`config.mk`:
```
export PLATFORM = ihp-sg13g2
export DESIGN_NAME = pattern_detector
export DESIGN_NICKNAME = d
export VERILOG_FILES = /design/src/rtl/pattern_detector.sv
export SDC_FILE = /design/constraint.sdc
export NUM_CORES = 1
export LEC_CHECK = 0
export ABC_AREA = 0
export BUFFER_PORTS_ARGS = -buffer_cell sg13g2_buf_2
export CAP_MARGIN = 15
export CORE_ASPECT_RATIO = 0.8
export CORE_MARGIN = 20
export CORE_UTILIZATION = 55
export CTS_BUF_LIST = sg13g2_buf_16
export DETAILED_ROUTE_END_ITERATION = 10
export PLACE_DENSITY = 0.86
export SLEW_MARGIN = 20
export SYNTH_ARGS = -nofsm -noshare
export SYNTH_HDL_FRONTEND = slang
export SYNTH_SLANG_ARGS = --single-unit
```
`constraint.sdc`:
```
create_clock -name iCLK -period 3.45 [get_ports iCLK]
set_input_delay 0.1725 -clock iCLK [delete_from_list [all_inputs] [get_ports iCLK]]
set_output_delay 0.1725 -clock iCLK [all_outputs]
set_load 0.02 [all_outputs]
```
`src/rtl/pattern_detector.sv`:
```
// pattern_detector: mid-bit sampler and lock FSM for the repeating 12-bit serial test frame.
// Define GLITCH_FILTER_EN to add a 3-clock stability filter between the synchronizer and edge detect.
module pattern_detector #(
  parameter int                 BIT_CLKS = 25000000,
  parameter int                 PAT_LEN  = 12,
  parameter logic [PAT_LEN-1:0] PATTERN  = 12'b001110110011
) (
  input  logic       iCLK,
  input  logic       iRST_N,
  input  logic       iSIG,
  output logic       oMATCH,
  output logic       oLOCK,
  output logic       oERR,
  output logic [7:0] oFRAMES
);
  localparam int PW = $clog2(BIT_CLKS);
  localparam int FW = $clog2(PAT_LEN + 1);

  typedef enum logic {SEARCH, LOCKED} state_t;

  state_t             r_state;
  logic [1:0]         r_sync;
  logic               r_prev;
  logic [PW-1:0]      r_phase;
  logic [PAT_LEN-1:0] r_win;
  logic [FW-1:0]      r_fill;
  logic [FW-1:0]      r_bitpos;
  logic               w_sig;
  logic               w_edge;
  logic               w_strobe;
  logic               w_hit;
  logic               w_frame_end;
  logic [PAT_LEN-1:0] w_win_nxt;
  logic [FW-1:0]      w_fill_nxt;

  always_ff @(posedge iCLK or negedge iRST_N)
    if (!iRST_N) r_sync <= '0;
    else         r_sync <= {r_sync[0], iSIG};

`ifdef GLITCH_FILTER_EN
  logic       r_filt;
  logic [1:0] r_stab;
  // r_stab counts consecutive clocks that sSIG disagrees with the filtered level
  always_ff @(posedge iCLK or negedge iRST_N)
    if (!iRST_N) begin
      r_filt <= 1'b0;
      r_stab <= '0;
    end else if (r_sync[1] == r_filt) begin
      r_stab <= '0;
    end else if (r_stab == 2'd2) begin
      r_filt <= r_sync[1];
      r_stab <= '0;
    end else begin
      r_stab <= r_stab + 2'd1;
    end
  assign w_sig = r_filt;
`else
  assign w_sig = r_sync[1];
`endif

  assign w_edge      = w_sig ^ r_prev;
  assign w_strobe    = r_phase == PW'(BIT_CLKS / 2 - 1);
  assign w_win_nxt   = {r_win[PAT_LEN-2:0], w_sig};
  assign w_fill_nxt  = (r_fill == FW'(PAT_LEN)) ? r_fill : r_fill + FW'(1);
  assign w_hit       = (w_fill_nxt == FW'(PAT_LEN)) && (w_win_nxt == PATTERN);
  assign w_frame_end = r_bitpos == FW'(PAT_LEN - 1);

  // an edge re-centres the sampling point, taking priority over the wrap
  always_ff @(posedge iCLK or negedge iRST_N)
    if (!iRST_N) begin
      r_prev  <= 1'b0;
      r_phase <= '0;
    end else begin
      r_prev  <= w_sig;
      r_phase <= (w_edge || r_phase == PW'(BIT_CLKS - 1)) ? '0 : r_phase + PW'(1);
    end

  always_ff @(posedge iCLK or negedge iRST_N)
    if (!iRST_N) begin
      r_state  <= SEARCH;
      r_win    <= '0;
      r_fill   <= '0;
      r_bitpos <= '0;
      oMATCH   <= 1'b0;
      oLOCK    <= 1'b0;
      oERR     <= 1'b0;
      oFRAMES  <= '0;
    end else begin
      oMATCH <= 1'b0;
      oERR   <= 1'b0;
      if (w_strobe) begin
        r_win  <= w_win_nxt;
        r_fill <= w_fill_nxt;
        if (r_state == SEARCH) begin
          if (w_hit) begin
            oMATCH   <= 1'b1;
            oLOCK    <= 1'b1;
            oFRAMES  <= oFRAMES + 8'd1;
            r_bitpos <= '0;
            r_state  <= LOCKED;
          end
        end else if (w_frame_end) begin
          r_bitpos <= '0;
          if (w_win_nxt == PATTERN) begin
            oMATCH  <= 1'b1;
            oFRAMES <= oFRAMES + 8'd1;
          end else begin
            oERR    <= 1'b1;
            oLOCK   <= 1'b0;
            r_state <= SEARCH;
          end
        end else begin
          r_bitpos <= r_bitpos + FW'(1);
        end
      end
    end
endmodule
```
Yosys cells after proc, flatten, opt, wreduce, memory -nomap -nowiden
Index checks and enable logic that the tools add are counted.
{"block": "totals", "latchBits": 0, "rom_bits": 0, "inputBits": 3, "elab_cells": 55, "memories": 0, "ram_bits": 0, "regBits": 59}
{"block": "classes", "shift": 0, "mux": 24, "reduce_logical": 6, "n_eq_ne": 9, "n_div": 0, "multipliers": 0, "bitwise": 1, "addsub": 4, "magnitude_cmp": 0}
{"op": "$mux W8", "count": 4}
{"op": "$add A25 B1 Y25 const B", "count": 1}
{"op": "$eq A25 B24 Y1 const B", "count": 1}
{"op": "$eq A25 B25 Y1 const B", "count": 1}
{"op": "$mux W25", "count": 1}
{"op": "$mux W4", "count": 4}
{"op": "$mux W1", "count": 15}
{"op": "$eq A12 B10 Y1 const B", "count": 1}
{"op": "$eq A4 B4 Y1 const B", "count": 3}
{"op": "$add A4 B1 Y4 const B", "count": 2}
{"op": "$add A8 B1 Y8 const B", "count": 1}
{"op": "$reduce_and A4 Y1", "count": 2}
{"op": "$ne A2 B1 Y1 const B", "count": 2}
{"op": "$ne A2 B2 Y1 const B", "count": 1}
{"op": "$reduce_and A2 Y1", "count": 1}
{"op": "$reduce_bool A2 Y1", "count": 1}
{"op": "$logic_and A1 B1 Y1", "count": 1}
{"op": "$logic_or A1 B1 Y1", "count": 1}
{"op": "$xor A1 B1 Y1", "count": 1}

Depth between registers and ports, before layout
{"block": "logic_depth", "ltp_word": 7, "mapped_depth": 8}

Least setup slack after synthesis
No wires, ideal clock.
{"block": "synth_path", "path_type": "reg-to-reg", "from": "register r_phase[1]", "to": "register oFRAMES[6]", "stages_incl_launch_ff": 8, "period_less_slack_ns": 1.176, "arrival_ns": 1.051, "setup_slack_ns": 2.274, "cell_sequence": "dfrbpq_1 > and4_1 > buf_4 > nand3_1 > or3_1 > buf_4 > nor4_1 > xor2_1"}
{"block": "synth_between", "elab_chain_len": 2}
{"element": "start, declared", "line_no": "24", "source": "logic [PW-1:0] r_phase;"}
{"element": "start signal, assigned", "line_no": "75", "source": "r_phase <= (w_edge || r_phase == PW'(BIT_CLKS - 1)) ? '0 : r_phase + PW'(1);"}
{"element": "$eq A25 B24 Y1", "line_no": "62", "source": "assign w_strobe = r_phase == PW'(BIT_CLKS / 2 - 1);"}
{"element": "$reduce_and A4 Y1 (no line)"}
{"element": "end signal, assigned", "line_no": "98", "source": "oFRAMES <= oFRAMES + 8'd1;"}
{"element": "end signal, assigned", "line_no": "106", "source": "oFRAMES <= oFRAMES + 8'd1;"}
{"element": "end, declared", "line_no": "14", "source": "output logic [7:0] oFRAMES"}
Every way passes these cells.
A chain may end at the register's enable or synchronous reset.

Worst setup path after layout
{"block": "layout_path", "from": "register r_phase[0]", "to": "register r_win[3]"}
{"block": "layout_between", "elab_chain_len": 1}
{"element": "$eq A25 B24 Y1", "line_no": "62"}
{"element": "end signal, assigned", "line_no": "92", "source": "r_win <= w_win_nxt;"}
{"element": "end, declared", "line_no": "25", "source": "logic [PAT_LEN-1:0] r_win;"}
Every way passes these cells.

==> flow_summary.yaml <==
run_status:
  status: "complete, but fails checks"
  violated_checks: "fanout limit"
floorplan:
  num_io_pins: 14
  design.die.area_mm2: 0.0190
  std_cell_rows: 22
  floorplan.initialDensity_pct: 58.0
  floorplan_die_height_um: 127
  placeable_core_region_mm2: 0.00902
  dieWidth_um: 149
  n_tap_cell: 0
synth:
  netlist_area_mm2: 0.00523
  yosys.cell_types.count: 31
  yosysWarnings: 1
  ys_dominant_reg_cell: "sg13g2_dfrbpq_1"
  postSynthCellCount: 274
  syn-mean-instance-area_um2: 19.1
  synth_seq_cells: 59
  synth_nets: 277
  seq_area_frac_synth_pct: 55.3
global_route:
  gr-usage-all-layers_pct: 6.02
  grt.overflow.total: 0
  grt_start_max_net_pins: 17
  number_of_antenna_violations_at_the_first_check_in_global_routing: 0
  number_of_global_route_vias_before_repair: 2067
  first_pass_grt_wire_length_um: 12600
drt:
  drc_errors: 0
  via_per_inst: 6.50
  routed_length_on_metal2_um: 4220
  total_vias_in_the_final_route: 2041
  avgRoutedWirePerCell_um: 24.3
  routed_wirelength_um: 7620
  dr.first_iter.drc_count: 120
  wl_metal3_um: 3240
  dr_wl_metal4_um: 155
  detail_route.first_pass.iterations: 4
  ant_nets: 0
worst_setup_path:
  crit_arrival_ns: 1.78
  worst-path-max-fanout: 8
  rr_endpoint: "r_win[3]$_DFFE_PN0P_"
  reg2reg_depth: 6
  regToRegSetupSlack_ns: 1.76
  critical_path_required_ns: 3.54
  worst_setup_path_startpoint: "r_phase[0]$_DFF_PN0_"
  critPathLaunchType: "flip-flop"
  endpoint_kind: "flip-flop"
  critical_path.reg2reg.startpoint: "r_phase[0]$_DFF_PN0_"
  timing_worst_setup_path_type: "flip-flop to flip-flop"
  setup.worst_path.end: "r_win[3]$_DFFE_PN0P_"
place:
  place.detailed.hpwl_um: 5290
  gp_routability_congestion: 0.462
  dpl_worst_slack_ns: 1.78
  dpl_cell_area_mm2: 0.00532
  place.port_buffers: 13
finish:
  area_delta_synth_final_pct: 17.0
  fin_area_mm2: 0.00612
  layout_common_cells: "sg13g2_dfrbpq_1 (59), sg13g2_nor2_1 (30), sg13g2_xor2_1 (20)"
  final_nets: 314
  drive_gt1_share_pct: 13.1
  post-route-util_pct: 67.8
  layout_commonest_cell: "sg13g2_dfrbpq_1"
  num_antenna_cells: 0
  filler_cell_count: 401
sta:
  fmaxAchievable_mhz: 590
  maxSlewViolCount: 0
  final_critical_path_setup_slack_ns: 1.76
  max-slew-margin-rel_pct: 81.6
  timing_hold_violations_final: 0
  min_period_over_period_pct: 49.1
  fin_worst_skew_ns: 0.00523
  fin_setup_tns_ns: 0
  fin_crit_ns: 1.69
  worst_margin_pin_slew_ns: 0.461
  fanout_violations: 1
  grt_setup_unrepaired: "false"
  finalSetupViolations: 0
cts:
  cts.htree.levels: 4
  clk-insertion-delay-late_ns: 0.21
  cts.repair_timing.setup_buffer_count: 0
  clock_root_cell: "sg13g2_buf_16"
  holdBufCountCts: 0
  cts.sinks: 59
  tritoncts: "done"
  worst_setup_hold_path_clk_slew_ns: 0.02
  clock_tree.buffer_depth: 2
  ctsResizeCount: 0
  cts-buffers-inserted: 17
pwr:
  power.leakage_nw: 226
  power-per-cell-area_mw_per_mm2: 314
  peak_ir_drop_on_the_vdd_network_uv: 2460
hold_path:
  timing.hold.worst.class: "input port to flip-flop"
run:
  timing.max_cap.violations: 0
[worst min-delay path by stage]
stage                             start  cells past startpoint                  end
finish                             iSIG                      1  r_sync[0]$_DFF_PN0_
global route                       iSIG                      1  r_sync[0]$_DFF_PN0_
CTS                                iSIG                      1  r_sync[0]$_DFF_PN0_
detailed placement  r_sync[0]$_DFF_PN0_                      0  r_sync[1]$_DFF_PN0_
global placement    r_sync[0]$_DFF_PN0_                      0  r_sync[1]$_DFF_PN0_
floorplan           r_sync[0]$_DFF_PN0_                      0  r_sync[1]$_DFF_PN0_
[registers in the layout (all words and copies together), names as in the netlist]
name      flops
r_phase      25
r_win        11
oFRAMES       8
r_bitpos      4
r_fill        4
r_sync        2
oERR          1
oLOCK         1
oMATCH        1
r_prev        1
r_state       1
[synthesized netlist by cell type (2+ instances only)]
cell type	number	share of area, %
sg13g2_dfrbpq_1	59	55
sg13g2_nor2_1	30	4.2
sg13g2_xor2_1	20	5.6
sg13g2_nand3_1	18	3.1
sg13g2_nand2_1	16	2.2
sg13g2_xnor2_1	15	4.2
sg13g2_inv_1	14	1.5
sg13g2_nand4_1	11	2.3
sg13g2_mux2_1	10	3.5
sg13g2_o21ai_1	10	1.7
sg13g2_nor3_1	9	1.6
sg13g2_a22oi_1	8	1.7
sg13g2_nor4_2	7	2.9
sg13g2_nor4_1	6	1.2
sg13g2_and2_1	5	0.87
sg13g2_and4_1	5	1.4
sg13g2_buf_2	5	0.87
sg13g2_nor2b_1	5	0.87
sg13g2_a21oi_1	4	0.69
sg13g2_buf_4	3	0.83
sg13g2_and3_1	2	0.49
sg13g2_buf_8	2	0.90
sg13g2_nand2_2	2	0.42
[layout make-up]
| type | count | area [µm²] | area share, % |
|---|---|---|---|
| clock inverters | 5 | 27.2 | 0.445 |
| flip-flops and latches | 59 | 2890 | 47.2 |
| inverters | 14 | 76.2 | 1.25 |
| repair buffers | 29 | 234 | 3.82 |
| clock buffers | 17 | 771 | 12.6 |
| multi-input cells | 190 | 2120 | 34.7 |
[worst max-delay path, stage by stage, from the launching register on]
cell             delay [ns]
sg13g2_dfrbpq_1        0.22
sg13g2_and4_1          0.27
sg13g2_nand2_2         0.10
sg13g2_nor4_2          0.29
sg13g2_buf_1           0.24
sg13g2_buf_1           0.24
sg13g2_mux2_1          0.21
[power by group]
group          internal (mW)  switching (mW)
clock                  0.713           0.245
combinational        0.00667          0.0170
sequential             0.935         0.00428
total                   1.65           0.266
[metal layers]
metal	part of all wire, %	global-route usage, %	vias up
Metal1	-	-	1081
Metal2	55	15.8	920
Metal3	43	9.11	40
Metal4	2.0	0	0
Metal5	0	0	-
[cell families after synthesis]
kind of cell    synth area share, %
compound gates                 4.09
xor+xnor                       9.71
flops                          55.3
mux                            3.47
simple gates                   23.3
buf+inv                        4.20
[per-stage QoR]
stage	instances	hold WS [ns]	power, mW
after floorplan	274	0.184	0.959
after global placement	292	0.184	0.968
after detailed placement	292	0.185	0.970
after CTS	314	0.0470	1.93
after global routing	314	0.0361	1.96
final	314	0.0538	1.92
(Power assumes the default switching activity.)
